[src/rtl/uart_rx_byte_pkg.sv]
// Shared types and constants for the UART receive path.
// Contents:
//   uart_rx_state_e   - receiver FSM state encoding
//   UART_CLKS_PER_BIT - default clocks per bit (50 MHz / 115200), shared with TX
//   UART_DATA_BITS    - payload bits per frame (8N1)
//   half_bit_cnt()    - mid-bit sample point for a given bit period
package uart_rx_byte_pkg;

    localparam int unsigned UART_CLKS_PER_BIT = 434;
    localparam int unsigned UART_DATA_BITS    = 8;

    typedef enum logic [2:0] {
        ST_IDLE  = 3'd0,
        ST_START = 3'd1,
        ST_DATA  = 3'd2,
        ST_STOP  = 3'd3,
        ST_BREAK = 3'd4
    } uart_rx_state_e;

    // Mid-bit offset, rounded down.
    function automatic int unsigned half_bit_cnt(input int unsigned clks_per_bit);
        return (clks_per_bit - 1) / 2;
    endfunction

endpackage

[src/rtl/uart_rx_byte_sync_2ff.sv]
// Two-flop synchroniser for a single asynchronous input.
// Ports:
//   clk_i  - destination clock
//   rst_ni - asynchronous active-low reset; both flops load RESET_VAL
//   d_i    - asynchronous input
//   q_o    - synchronised output (two clk_i edges of latency)
module uart_rx_byte_sync_2ff #(
    parameter logic RESET_VAL = 1'b1
) (
    input  logic clk_i,
    input  logic rst_ni,
    input  logic d_i,
    output logic q_o
);

    logic meta_q;
    logic sync_q;

    // Metastability chain; only sync_q is used downstream.
    always_ff @(posedge clk_i or negedge rst_ni) begin
        if (!rst_ni) begin
            meta_q <= RESET_VAL;
            sync_q <= RESET_VAL;
        end else begin
            meta_q <= d_i;
            sync_q <= meta_q;
        end
    end

    assign q_o = sync_q;

endmodule

[src/rtl/uart_rx_byte.sv]
// 8N1 UART receiver: synchronises the raw line, qualifies the start bit at
// mid-bit, samples each data bit at its centre and checks the stop bit.
// Ports:
//   ipClk        - system clock
//   ipnReset     - asynchronous active-low reset
//   ipRx         - raw serial line, idle high, asynchronous
//   opData       - last good byte (LSB received first), held until the next one
//   opValid      - one-cycle strobe, opData is new in that cycle
//   opFrameError - one-cycle strobe, stop bit sampled low
//   opBusy       - high whenever the receiver is not idle
module uart_rx_byte
    import uart_rx_byte_pkg::*;
#(
    parameter int unsigned CLKS_PER_BIT = UART_CLKS_PER_BIT
) (
    input  logic       ipClk,
    input  logic       ipnReset,
    input  logic       ipRx,
    output logic [7:0] opData,
    output logic       opValid,
    output logic       opFrameError,
    output logic       opBusy
);

    if (CLKS_PER_BIT < 4) begin : g_bad_clks_per_bit
        $error("uart_rx_byte: CLKS_PER_BIT must be at least 4");
    end

    localparam int unsigned CNT_W   = $clog2(CLKS_PER_BIT);
    localparam int unsigned IDX_W   = 3;
    localparam int unsigned HALF    = half_bit_cnt(CLKS_PER_BIT);

    localparam logic [CNT_W-1:0] LAST_CNT  = CNT_W'(CLKS_PER_BIT - 1);
    // START is entered one edge after rx_s falls, so the start sample is
    // taken on the edge where the counter would advance to HALF.
    localparam logic [CNT_W-1:0] START_CNT = CNT_W'(HALF - 1);
    localparam logic [IDX_W-1:0] LAST_IDX  = IDX_W'(UART_DATA_BITS - 1);

    logic rx_s;

    uart_rx_byte_sync_2ff #(
        .RESET_VAL (1'b1)
    ) u_sync (
        .clk_i  (ipClk),
        .rst_ni (ipnReset),
        .d_i    (ipRx),
        .q_o    (rx_s)
    );

    uart_rx_state_e   state_q, state_d;
    logic [CNT_W-1:0] bit_cnt_q, bit_cnt_d;
    logic [IDX_W-1:0] bit_idx_q, bit_idx_d;
    logic [7:0]       shift_q, shift_d;
    logic [7:0]       data_q, data_d;
    logic             valid_q, valid_d;
    logic             ferr_q, ferr_d;

    // FSM and datapath state register.
    always_ff @(posedge ipClk or negedge ipnReset) begin
        if (!ipnReset) begin
            state_q   <= ST_IDLE;
            bit_cnt_q <= '0;
            bit_idx_q <= '0;
            shift_q   <= '0;
        end else begin
            state_q   <= state_d;
            bit_cnt_q <= bit_cnt_d;
            bit_idx_q <= bit_idx_d;
            shift_q   <= shift_d;
        end
    end

    // Next-state, counters and strobe decode.
    always_comb begin
        state_d   = state_q;
        bit_cnt_d = bit_cnt_q;
        bit_idx_d = bit_idx_q;
        shift_d   = shift_q;
        data_d    = data_q;
        valid_d   = 1'b0;
        ferr_d    = 1'b0;

        unique case (state_q)
            ST_IDLE: begin
                if (!rx_s) begin
                    state_d   = ST_START;
                    bit_cnt_d = '0;
                end
            end
            ST_START: begin
                if (bit_cnt_q == START_CNT) begin
                    bit_cnt_d = '0;
                    if (!rx_s) begin
                        state_d   = ST_DATA;
                        bit_idx_d = '0;
                    end else begin
                        state_d = ST_IDLE;
                    end
                end else begin
                    bit_cnt_d = bit_cnt_q + CNT_W'(1);
                end
            end
            ST_DATA: begin
                if (bit_cnt_q == LAST_CNT) begin
                    bit_cnt_d          = '0;
                    shift_d[bit_idx_q] = rx_s;
                    if (bit_idx_q == LAST_IDX) begin
                        state_d = ST_STOP;
                    end else begin
                        bit_idx_d = bit_idx_q + IDX_W'(1);
                    end
                end else begin
                    bit_cnt_d = bit_cnt_q + CNT_W'(1);
                end
            end
            ST_STOP: begin
                if (bit_cnt_q == LAST_CNT) begin
                    bit_cnt_d = '0;
                    // Leaving at mid-stop-bit lets a start bit that follows
                    // a single stop bit be caught.
                    if (rx_s) begin
                        data_d  = shift_q;
                        valid_d = 1'b1;
                        state_d = ST_IDLE;
                    end else begin
                        ferr_d  = 1'b1;
                        state_d = ST_BREAK;
                    end
                end else begin
                    bit_cnt_d = bit_cnt_q + CNT_W'(1);
                end
            end
            ST_BREAK: begin
                // Hold off until the line is released so a long low is not
                // taken as a stream of start bits.
                if (rx_s) begin
                    state_d = ST_IDLE;
                end
            end
            default: begin
                state_d = ST_IDLE;
            end
        endcase
    end

    // Output register.
    always_ff @(posedge ipClk or negedge ipnReset) begin
        if (!ipnReset) begin
            data_q  <= '0;
            valid_q <= 1'b0;
            ferr_q  <= 1'b0;
        end else begin
            data_q  <= data_d;
            valid_q <= valid_d;
            ferr_q  <= ferr_d;
        end
    end

    assign opData       = data_q;
    assign opValid      = valid_q;
    assign opFrameError = ferr_q;
    assign opBusy       = (state_q != ST_IDLE);

endmodule

[config.mk]
export PLATFORM = asap7
export DESIGN_NAME = uart_rx_byte
export DESIGN_NICKNAME = d
export VERILOG_FILES = /design/src/rtl/uart_rx_byte_pkg.sv /design/src/rtl/uart_rx_byte_sync_2ff.sv /design/src/rtl/uart_rx_byte.sv
export SDC_FILE = /design/constraint.sdc
export NUM_CORES = 1
export LEC_CHECK = 0
export BUFFER_PORTS_ARGS = -buffer_cell BUFx2_ASAP7_75t_R
export CAP_MARGIN = 5
export CORE_UTILIZATION = 55
export CORNER = WC
export DETAILED_ROUTE_END_ITERATION = 8
export HOLD_SLACK_MARGIN = 5.0
export MAX_ROUTING_LAYER = M5
export PLACE_DENSITY = 0.75
export SLEW_MARGIN = 20
export SYNTH_ARGS = -nofsm -noshare
export SYNTH_HDL_FRONTEND = slang
export SYNTH_SLANG_ARGS = --single-unit
[constraint.sdc]
# times in ps, capacitances in fF
create_clock -name ipClk -period 590 [get_ports ipClk]
set_input_delay 29.5 -clock ipClk [delete_from_list [all_inputs] [get_ports ipClk]]
set_output_delay 29.5 -clock ipClk [all_outputs]
set_load 5 [all_outputs]
[asap7_excerpts/config.mk]
# Excerpt of asap7/config.mk
# A value set with ?= is a default, which the design's own settings replace.
export DONT_USE_CELLS          = *x1p*_ASAP7* *xp*_ASAP7*
export DONT_USE_CELLS          += SDF* ICG*
export MIN_ROUTING_LAYER       ?= M2
export MIN_CLK_ROUTING_LAYER   ?= M4
export MAX_ROUTING_LAYER       ?= M7
[asap7_excerpts/tech.lef]
# Excerpt of asap7/lef/asap7_tech_1x_201209.lef
LAYER M1
  TYPE ROUTING ;
  DIRECTION VERTICAL ;
  PITCH 0.036 ;
  WIDTH 0.018 ;
END M1
LAYER M2
  TYPE ROUTING ;
  DIRECTION HORIZONTAL ;
  WIDTH 0.018 ;
  PITCH 0.045 0.036 ;
END M2
LAYER M3
  TYPE ROUTING ;
  DIRECTION VERTICAL ;
  PITCH 0.036 ;
  WIDTH 0.018 ;
END M3
LAYER M4
  TYPE ROUTING ;
  DIRECTION HORIZONTAL ;
  PITCH 0.048 ;
  WIDTH 0.024 ;
END M4
LAYER M5
  TYPE ROUTING ;
  DIRECTION VERTICAL ;
  PITCH 0.048 ;
  WIDTH 0.024 ;
END M5
LAYER M6
  TYPE ROUTING ;
  DIRECTION HORIZONTAL ;
  PITCH 0.064 ;
  WIDTH 0.032 ;
END M6
LAYER M7
  TYPE ROUTING ;
  DIRECTION VERTICAL ;
  PITCH 0.064 ;
  WIDTH 0.032 ;
  TYPE ROUTING ;
  DIRECTION VERTICAL ;
END M7
# Excerpt of asap7/lef/asap7sc7p5t_28_R_1x_220121a.lef
SITE asap7sc7p5t
  CLASS CORE ;
  SIZE 0.054 BY 0.270 ;
END asap7sc7p5t
[asap7_excerpts/setRC.tcl]
# Excerpt of asap7/setRC.tcl
# kohm/um and fF/um, for estimates until the routed wires are extracted.
set_layer_rc -layer M2 -resistance 4.62311E-02 -capacitance 1.84542E-01
set_layer_rc -layer M3 -resistance 3.63251E-02 -capacitance 1.53955E-01
set_layer_rc -layer M4 -resistance 2.03083E-02 -capacitance 1.89434E-01
set_layer_rc -layer M5 -resistance 1.93005E-02 -capacitance 1.71593E-01
set_layer_rc -layer M6 -resistance 1.18619E-02 -capacitance 1.76146E-01
set_layer_rc -layer M7 -resistance 1.25311E-02 -capacitance 1.47030E-01
set_wire_rc -signal -resistance 3.23151E-02 -capacitance 1.73323E-01
set_wire_rc -clock -resistance 5.13971E-02 -capacitance 1.44549E-01
[asap7_excerpts/cells.lib]
/* An excerpt, not the whole library; the values are those that the flow read. It holds, for a
   selection of cell families, the type with the most total area after synthesis (run 1). Some cells
   of the worst setup path after layout (run 1) are included. Some of that path's arcs have their
   delay table, with only the index points near the path's slews and loads. Where several tables fit
   an arc's edges, the slowest sets its delay; tables that set no delay on this path are left out.
   All files have the units and conditions of the first. Everything else is left out. */
/* asap7/lib/NLDM/asap7sc7p5t_OA_RVT_SS_nldm_211120.lib.gz */
library (asap7sc7p5t_OA_RVT_SS_nldm_211120) {
  delay_model : table_lookup;
  capacitive_load_unit (1,ff);
  leakage_power_unit : "1pW";
  time_unit : "1ps";
  voltage_unit : "1V";
  input_threshold_pct_fall : 50;
  input_threshold_pct_rise : 50;
  nom_temperature : 100;
  nom_voltage : 0.63;
  output_threshold_pct_fall : 50;
  output_threshold_pct_rise : 50;
  slew_lower_threshold_pct_fall : 10;
  slew_lower_threshold_pct_rise : 10;
  slew_upper_threshold_pct_fall : 90;
  slew_upper_threshold_pct_rise : 90;
  operating_conditions (PVT_0P63V_100C) {
    process : 1;
    temperature : 100;
    voltage : 0.63;
  }
  lu_table_template (delay_template_7x7_x1) {
    variable_1 : input_net_transition;
    variable_2 : total_output_net_capacitance;
  }
  cell (OA211x2_ASAP7_75t_R) {
    area : 0.11664;
    pin (Y) {
      direction : output;
      function : "(A1 * B * C) + (A2 * B * C)";
      max_capacitance : 92.16;
      timing () {
        related_pin : "B";
        timing_sense : positive_unate;
        timing_type : combinational;
        when : "(A1 * A2 * C)";
        cell_fall (delay_template_7x7_x1) {
          index_1 ("20, 40, 80");
          index_2 ("1.44, 2.88, 5.76");
          values ( \
            "57.5715, 63.7942, 73.5612", \
            "64.5959, 70.8144, 80.6286", \
            "79.7972, 85.8514, 95.6142" \
          );
        }
      }
    }
    pin (A1) {
      direction : input;
      capacitance : 0.452518;
    }
    pin (A2) {
      direction : input;
      capacitance : 0.481403;
    }
    pin (B) {
      direction : input;
      capacitance : 0.364942;
    }
    pin (C) {
      direction : input;
      capacitance : 0.375156;
    }
  }
  cell (OA21x2_ASAP7_75t_R) {
    area : 0.10206;
    leakage_power () {
      value : 2495.68;
    }
    pin (Y) {
      direction : output;
      function : "(A1 * B) + (A2 * B)";
      max_capacitance : 92.16;
    }
    pin (A1) {
      direction : input;
      capacitance : 0.513005;
    }
    pin (A2) {
      direction : input;
      capacitance : 0.542924;
    }
    pin (B) {
      direction : input;
      capacitance : 0.531608;
    }
  }
}
/* asap7/lib/NLDM/asap7sc7p5t_SEQ_RVT_SS_nldm_220123.lib */
library (asap7sc7p5t_SEQ_RVT_SS_nldm_220123) {
  lu_table_template (delay_template_7x7) {
    variable_1 : input_net_transition;
    variable_2 : total_output_net_capacitance;
  }
  cell (DFFASRHQNx1_ASAP7_75t_R) {
    area : 0.37908;
    leakage_power () {
      value : 4004.39;
    }
    pin (QN) {
      direction : output;
      function : "IQN";
      max_capacitance : 46.08;
      timing () {
        related_pin : "CLK";
        timing_sense : non_unate;
        timing_type : rising_edge;
        cell_fall (delay_template_7x7) {
          index_1 ("40, 80, 160");
          index_2 ("1.44, 2.88, 5.76, 11.52");
          values ( \
            "102.134, 116.347, 136.878, 169.595", \
            "113.186, 127.4, 147.952, 180.674", \
            "128.851, 143.06, 163.615, 196.357" \
          );
        }
      }
    }
    pin (CLK) {
      direction : input;
      capacitance : 0.433982;
    }
    pin (D) {
      direction : input;
      capacitance : 0.527811;
    }
    pin (RESETN) {
      direction : input;
      capacitance : 0.704025;
    }
    pin (SETN) {
      direction : input;
      capacitance : 1.02641;
    }
    ff (IQN,IQNN) {
      clear : "!SETN";
      clocked_on : "CLK";
      next_state : "!D";
      preset : "!RESETN";
    }
  }
}
/* asap7/lib/NLDM/asap7sc7p5t_SIMPLE_RVT_SS_nldm_211120.lib.gz */
library (asap7sc7p5t_SIMPLE_RVT_SS_nldm_211120) {
  lu_table_template (delay_template_7x7_x1) {
    variable_1 : input_net_transition;
    variable_2 : total_output_net_capacitance;
  }
  cell (AND3x2_ASAP7_75t_R) {
    area : 0.10206;
    pin (Y) {
      direction : output;
      function : "(A * B * C)";
      max_capacitance : 92.16;
      timing () {
        related_pin : "C";
        timing_sense : positive_unate;
        timing_type : combinational;
        cell_fall (delay_template_7x7_x1) {
          index_1 ("20, 40");
          index_2 ("1.44, 2.88, 5.76");
          values ( \
            "31.6726, 36.1563, 43.8929", \
            "38.6672, 43.1423, 50.8809" \
          );
        }
      }
    }
    pin (A) {
      direction : input;
      capacitance : 0.548068;
    }
    pin (B) {
      direction : input;
      capacitance : 0.509482;
    }
    pin (C) {
      direction : input;
      capacitance : 0.542222;
    }
  }
  cell (NAND2x1_ASAP7_75t_R) {
    area : 0.08748;
    leakage_power () {
      value : 1019.9;
    }
    pin (Y) {
      direction : output;
      function : "(!A) + (!B)";
      max_capacitance : 46.08;
    }
    pin (A) {
      direction : input;
      capacitance : 0.924899;
    }
    pin (B) {
      direction : input;
      capacitance : 0.924444;
    }
  }
  cell (OR3x2_ASAP7_75t_R) {
    area : 0.10206;
    pin (Y) {
      direction : output;
      function : "(A) + (B) + (C)";
      max_capacitance : 92.16;
      timing () {
        related_pin : "C";
        timing_sense : positive_unate;
        timing_type : combinational;
        cell_fall (delay_template_7x7_x1) {
          index_1 ("80, 160, 320");
          index_2 ("1.44, 2.88, 5.76");
          values ( \
            "67.6823, 74.1818, 84.3856", \
            "77.2637, 84.1184, 94.793", \
            "91.6862, 99.0085, 110.086" \
          );
        }
      }
    }
    pin (A) {
      direction : input;
      capacitance : 0.54974;
    }
    pin (B) {
      direction : input;
      capacitance : 0.50876;
    }
    pin (C) {
      direction : input;
      capacitance : 0.538296;
    }
  }
}
### Use of the excerpt's cells after synthesis (run 1)

Instances and area:

| cell | number | total area (um2) |
|---|---|---|
| DFFASRHQNx1 | 35 | 13.268 |
| NAND2x1 | 19 | 1.662 |
| OA21x2 | 13 | 1.327 |
| OA211x2 | 2 | 0.233 |
| AND3x2 | 2 | 0.204 |
| OR3x2 | 2 | 0.204 |
| other types (25) | 116 | 10.308 |
| total | 189 | 27.206 |

### Worst setup path after layout (run 1), arc by arc

Loads are pin plus wire capacitance. Wire resistance can move a delay away from a plain table lookup.

| launch | value |
|---|---|
| path kind | reg-to-reg |
| launch clock arrival | 75.6 ps |

Arc by arc:

| cell | arc | transitions | wire delay to the input (ps) | slew at the input (ps) | output load (fF) | arc delay (ps) |
|---|---|---|---|---|---|---|
| DFFASRHQNx1 | CLK to QN | rise to fall | 0.0 | 47.8 | 4.90 | 132.7 |
| OR3x2 | C to Y | fall to fall | 0.3 | 82.8 | 5.31 | 82.9 |
| OR5x1 | D to Y | fall to fall | 0.3 | 45.0 | 0.76 | 77.0 |
| AND3x2 | C to Y | fall to fall | 0.1 | 26.6 | 5.38 | 45.1 |
| OR3x2 | A to Y | fall to fall | 0.2 | 36.1 | 5.60 | 73.7 |
| OA211x2 | B to Y | fall to fall | 0.8 | 47.2 | 0.72 | 64.2 |

| end of the path | value |
|---|---|
| arrival | 553.0 ps |
| data required time | 661.2 ps |
| setup slack | 108.2 ps |

==> flow_summary.yaml, run 1 <==
route:
  finalWirelength_um: 418
  antenna_left: 0
  num_vias: 1757
  drtIter0Drc: 22
  firstDrtPassIters: 3
  viasPerCell: 5.98
  post-route-drc-count: 0
  wl_per_cell_um: 1.42
pwr:
  power.leakage_uw: 0.362
  power_frac_comb_pct: 6.3
  sw_frac_of_total_pct: 29.4
  power_uw: 72.1
  p_seq_share_pct: 44.6
  power_frac_clock_pct: 49.1
  internal-power_uw: 50.6
  powerDensity_nw_per_um2: 2250
  net-switching-power_uw: 21.2
  ir_drop_mv: 0.772
worst_hold_path:
  whs_path_depth: 4
  hold_class: "in2reg"
setup_path:
  cp_cell_sequence: "OR3x2 > OR5x1 > AND3x2 > OR3x2 > OA211x2"
  required_ps: 661
  crit_cells: 5
  crit_path_top_delay_cell: "DFFASRHQNx1"
  cpMostUsedCell: "OR3x2"
  cp_num_buf_inv: 0
  crit_fanout: 9
  worstSetupPathType: "reg2reg"
  critPathMaxStageDelay_ps: 133
  critPathLaunchType: "flop"
  cpLargestDelayFamily: "simple AND/OR/NAND/NOR gates"
  rr_worst_depth: 5
  crit_path_end_kind: "flop"
  rrSetupSlack_ps: 108
  worstPathArrival_ps: 553
global_route:
  grt_pass1_vias: 1606
  grt_remaining_overflow: 0
  grt_max_degree: 36
  grt_usage_pct: 8.92
  grt_pass1_wl_um: 704
placed_design:
  dp_hpwl_um: 306
  dp.cells: 277
  place.gp.congestion: 0.563
  portBuffers: 13
  postPlaceCellArea_um2: 30.4
timing:
  fin_crit_sh_pct: 81.7
  clock_skew_ps: 7.82
  drv_slew: 0
  fmax_ghz: 2.08
  period_needed_ps: 482
  setup_violations: 0
  worst_pin_slew_ps: 208
  slew_headroom_pct: 35.1
  tns_ps: 0
  finalHoldViolations: 0
  grt_setup_unrepaired: "no"
cts:
  cts_root_buf: "BUFx2"
  cts_tree: "built"
  cts_buffers: 5
  cts.repair.resized: 0
  cts_sinks: 35
  clock_latency_ps: 77
  path_clk_slew_ps: 48
  cts.path.max_buffers: 2
  cts.htree.levels: 2
synth:
  yosys.area_share.simple_pct: 29.1
  synth.area.top_cells: "DFFASRHQNx1, NAND2x1, OA21x2"
  synthArstFlopShare_pct: 100
  yosysUniqueCellTypes: 31
  synth-xor-area-share_pct: 2.36
  netlist_instances: 189
  ys_seq_area_share_pct: 48.8
  avgSynthCellArea_um2: 0.144
  synth_top_cell_by_area: "DFFASRHQNx1"
  synth_comb_area_leader: "simple AND/OR/NAND/NOR gates"
  netlist.area_leader.share_pct: 48.8
  ys_ff_latch: 35
  synth_fa_ha_area_share_pct: 0
  synth_ff_type: "DFFASRHQNx1"
  yosys_warnings: 1
  syn_area_um2: 27.2
  synth_compound_area_share_pct: 12.9
status:
  status: "finished, final reports clean"
run:
  max-cap-violations: 0
floorplan:
  row_count: 25
  pin_count: 14
  die_w_um: 9.03
  initial_core_util_pct: 57.9
  die-area_um2: 81.6
  die_y_um: 9.03
  core_area_um2: 47.0
layout:
  nFillCells: 264
  fin_area_um2: 32.1
  antenna_cells: 0
  regArea_um2: 13.3
  final_cells: 294
  drive_above_1_share_pct: 30.7
  final_nets: 246
  synthToLayoutAreaGrowth_pct: 18.0
  final_cell_mix: "DFFASRHQNx1, TIEHIx1, BUFx2"
  multi_input_area_um2: 12.1
-- power by group through the flow --
| stage | registers [uW] | logic [uW] | clock network [uW] |
|---|---|---|---|
| floorplan | 33.0 | 2.23 | 0 |
| CTS | 32.2 | 3.59 | 36.2 |
| detailed placement | 33.3 | 3.24 | 0 |
| global route | 32.2 | 4.90 | 37.6 |
| global placement | 33.3 | 3.20 | 0 |
| finish | 32.2 | 4.55 | 35.4 |
-- final timing paths --
path	start	to
max	bit_cnt_q[0]$_DFFE_PN0P_	bit_cnt_q[2]$_DFFE_PN0P_
min	ipRx	u_sync.meta_q$_DFF_PN1_
max reg2reg	bit_cnt_q[0]$_DFFE_PN0P_	bit_cnt_q[2]$_DFFE_PN0P_
min reg2reg	u_sync.meta_q$_DFF_PN1_	u_sync.q_o$_DFF_PN1_
max in group asynchronous	ipnReset	u_sync.meta_q$_DFF_PN1_
min in group asynchronous	ipnReset	u_sync.q_o$_DFF_PN1_
-- repair_timing --
item | in CTS | in global routing
endpoints found under the setup margin | 0 | 0
setup buffers | 0 | 0
hold buffers | 4 | 3
endpoints found under the hold margin | 34 | 5
-- per-layer routing --
metal  wire length, um  track usage (%)
M7                   0                -
M6                   0                -
M5                   8             1.96
M4                  32             2.40
M3                 223             14.6
M2                 155             14.2
-- worst reg2reg max path, stage by stage, from the launching register on --
cell	delay [ps]
DFFASRHQNx1	133
OR3x2	83
OR5x1	77
AND3x2	45
OR3x2	74
OA211x2	65
-- metrics by stage --
step / hold slack [ps] / setup slack (ps) / utilization (%)
finish: 24.6 / 108 / 68.2
global route: 18.5 / 98.0 / 68.2
floorplan: -13.3 / 115 / -
CTS: 13.9 / 109 / 66.9
detailed placement: 36.4 / 117 / 64.6
global placement: 36.2 / 124 / 64.6
-- Yosys cell counts, types with 3 or more instances --
library cell	count
OR5x1	3
BUFx2	8
OR4x1	3
NOR2x1	7
NAND2x1	19
AOI21x1	5
AND3x1	11
INVx1	23
AND4x1	4
OR3x1	9
AO21x1	3
OR2x2	6
DFFASRHQNx1	35
OA21x2	13
AND2x2	11
OAI21x1	6
-- cells by family (layout without fill, tap and decap cells) --
family / Yosys count / after routing
flops: 35 / 35
other cells: 1 / 35
compound gates: 32 / 32
buf+inv: 33 / 54
simple gates: 84 / 84
xor+xnor: 4 / 4
-- state kept, by name (all words and copies together), names as in the netlist --
name,count
opFrameError,1
opValid,1
u_sync.meta_q,1
u_sync.q_o,1
bit_cnt_q,9
state_q,3
shift_q,8
bit_idx_q,3
opData,8
-- cell type report --
class                           instances  area share [%]
Clock inverter                          1           0.227
Tie cell                               35            4.77
Inverter                               23            3.13
Clock buffer                            7            2.32
Sequential cell                        35            41.3
Multi-Input combinational cell        120            37.6
Tap cell                               50            4.54
Timing Repair Buffer                   23            6.04
Note: power is estimated with default switching activity, not from simulation.
==> run 2: changes to the inputs <==
- CORE_UTILIZATION: 55 -> 54
- PLACE_DENSITY: 0.75 -> 0.77
- clock period: 590 -> 420 ps (I/O delays scaled with it)
==> run 2 against run 1 <==
  * The flow now finishes with violations (setup timing)
  * Register-to-register slack got worse by 120 ps
  * Sequential power rose by 40%
  * Non-clock buffer count up 31
  * Clock-buffer cell count up 1
  * Critical path depth is 1 higher
  * First-iteration DRC count down 45%
  * Global-route usage up 1.0 points
  * Via count up 8.7%
  * Setup slack worse by 120 ps
  * Sequential share of layout area fell by 2.9 points
  * Cell count grew 11%
  * Fmax increased by 11%
  * Critical endpoint unchanged
  * Largest cell class unchanged
==> flow_summary.yaml, run 2 (synthesized netlist as in run 1, its figures left out) <==
route:
  viasPerCell: 5.88
  firstDrtPassIters: 2
  drtIter0Drc: 12
  antenna_left: 0
  post-route-drc-count: 0
  wl_per_cell_um: 1.41
  finalWirelength_um: 457
  num_vias: 1910
floorplan:
  pin_count: 14
  die_y_um: 9.10
  die_w_um: 9.10
  initial_core_util_pct: 57.4
  row_count: 25
  core_area_um2: 47.4
  die-area_um2: 82.8
setup_path:
  crit_path_end_kind: "flop"
  required_ps: 494
  worstSetupPathType: "reg2reg"
  crit_fanout: 7
  cpMostUsedCell: "OR3x2"
  crit_path_top_delay_cell: "DFFASRHQNx1"
  worstPathArrival_ps: 507
  critPathMaxStageDelay_ps: 109
  critPathLaunchType: "flop"
  cp_num_buf_inv: 1
  cpLargestDelayFamily: "simple AND/OR/NAND/NOR gates"
  cp_cell_sequence: "BUFx3 > OR3x2 > OR5x1 > AND3x2 > OR3x2 > OA211x2"
global_route:
  grt_remaining_overflow: 0
  grt_max_degree: 21
  grt_usage_pct: 9.93
  grt_pass1_wl_um: 785
  grt_pass1_vias: 1846
layout:
  final_cell_mix: "BUFx2, DFFASRHQNx1, TIEHIx1"
  synthToLayoutAreaGrowth_pct: 26.9
  layout_commonest_cell: "BUFx2"
  final_nets: 277
  top_register: "bit_cnt_q"
  antenna_cells: 0
  drive_above_1_share_pct: 39.3
  largest_reg_flops: 9
timing:
  clock_skew_ps: 6.98
  fin_crit_sh_pct: 103
  grt_setup_unrepaired: "yes"
  drv_slew: 0
  finalHoldViolations: 0
  fin_ws_ps: -13.1
  worst_pin_slew_ps: 136
  slew_headroom_pct: 57.4
  whs_ps: 13.8
  setup_violations: 7
  period_needed_ps: 433
  fmax_ghz: 2.31
status:
  status: "complete, but fails checks"
  violations: "setup timing"
pwr:
  power_frac_comb_pct: 6.1
  power.leakage_uw: 0.423
  net-switching-power_uw: 29.0
  internal-power_uw: 67.0
  power_frac_clock_pct: 47.2
  p_seq_share_pct: 46.8
  ir_drop_mv: 0.988
  powerDensity_nw_per_um2: 2790
  sw_frac_of_total_pct: 30.1
cts:
  cts.path.max_buffers: 2
  cts.htree.levels: 2
  path_clk_slew_ps: 49
  cts_tree: "built"
  clock_latency_ps: 77
  cts_root_buf: "BUFx2"
  cts_buffers: 5
  cts_sinks: 35
placed_design:
  dp_hpwl_um: 340
  pre_cts_ws_ps: -1.68
  place.gp.congestion: 0.534
  portBuffers: 13
run:
  max-cap-violations: 0
worst_hold_path:
  hold_class: "in2reg"
==> run 2: changes by cell type in the layout (fill, tap and decap cells not counted) <==
cell / delta
AND5x1: -1
AND5x2: +1
BUFx10: -2
BUFx2: +27
BUFx3: +5
BUFx6f: +3
BUFx8: -1
INVx3: -1
NOR2x1: -1
NOR2x2: +1
==> run 2: worst paths after layout <==
path	from	to	slack, ps	cells past startpoint
setup / recovery	bit_cnt_q[0]$_DFFE_PN0P_	bit_cnt_q[2]$_DFFE_PN0P_	-13	6
hold / removal	ipRx	u_sync.meta_q$_DFF_PN1_	14	4
setup reg to reg	bit_cnt_q[0]$_DFFE_PN0P_	bit_cnt_q[2]$_DFFE_PN0P_	-13	6
hold reg to reg	u_sync.meta_q$_DFF_PN1_	u_sync.q_o$_DFF_PN1_	73	1
max in group asynchronous	ipnReset	u_sync.meta_q$_DFF_PN1_	316	4
min in group asynchronous	ipnReset	bit_cnt_q[5]$_DFFE_PN0P_	21	4
==> run 2: final cells by class <==
cell class | count | area [um^2]
clock buffers | 8 | 0.714
fillers | 248 | 12.9
inverters | 23 | 1.01
multi-input cells | 120 | 12.3
flip-flops and latches | 35 | 13.3
well taps | 50 | 1.46
tie cells | 35 | 1.53
repair buffers | 54 | 4.23
==> run 2: metrics by stage <==
step                utilization (%)  setup TNS [ps]  std cells  total power, uW  instance area, um^2
finish                         72.8           -78.8        325             96.4                 34.5
global route                   72.8            -124        325             99.7                 34.5
CTS                            71.7           -10.2        320             96.8                 34.0
detailed placement             68.5           -1.68        304             51.6                 32.5
global placement               68.5               0        304             51.6                 32.5
floorplan                         -           -77.9        223             49.4                 28.8
==> run 2: repair_timing <==
action,in CTS,in global routing
setup endpoints to repair,5,9
setup buffers,2,5
endpoints found under the hold margin,21,0
pin swaps,2,11
resized for setup,4,3
hold buffers,6,0
==> run 2: tightest hold or removal path: stages <==
cell,delay (ps)
BUFx2,23
BUFx2,26
BUFx2,26
BUFx2,26
==> run 2: per-layer routing <==
layer	routed length, um	vias to the layer above	global-route usage [%]	share of wire [%]
M1	-	766	-	-
M2	165	1060	14.1	36
M3	252	68	17.9	55
M4	27	16	2.00	5.9
M5	11	0	2.85	2.4
M6	0	0	-	0
M7	0	-	-	0
==> run 2: power groups by stage <==
stage | combinational [uW] | sequential (uW) | clock [uW]
floorplan | 3.03 | 46.4 | 0
global placement | 4.94 | 46.6 | 0
detailed placement | 4.99 | 46.6 | 0
CTS | 5.72 | 45.1 | 46.0
global route | 6.31 | 45.1 | 48.3
finish | 5.85 | 45.1 | 45.5
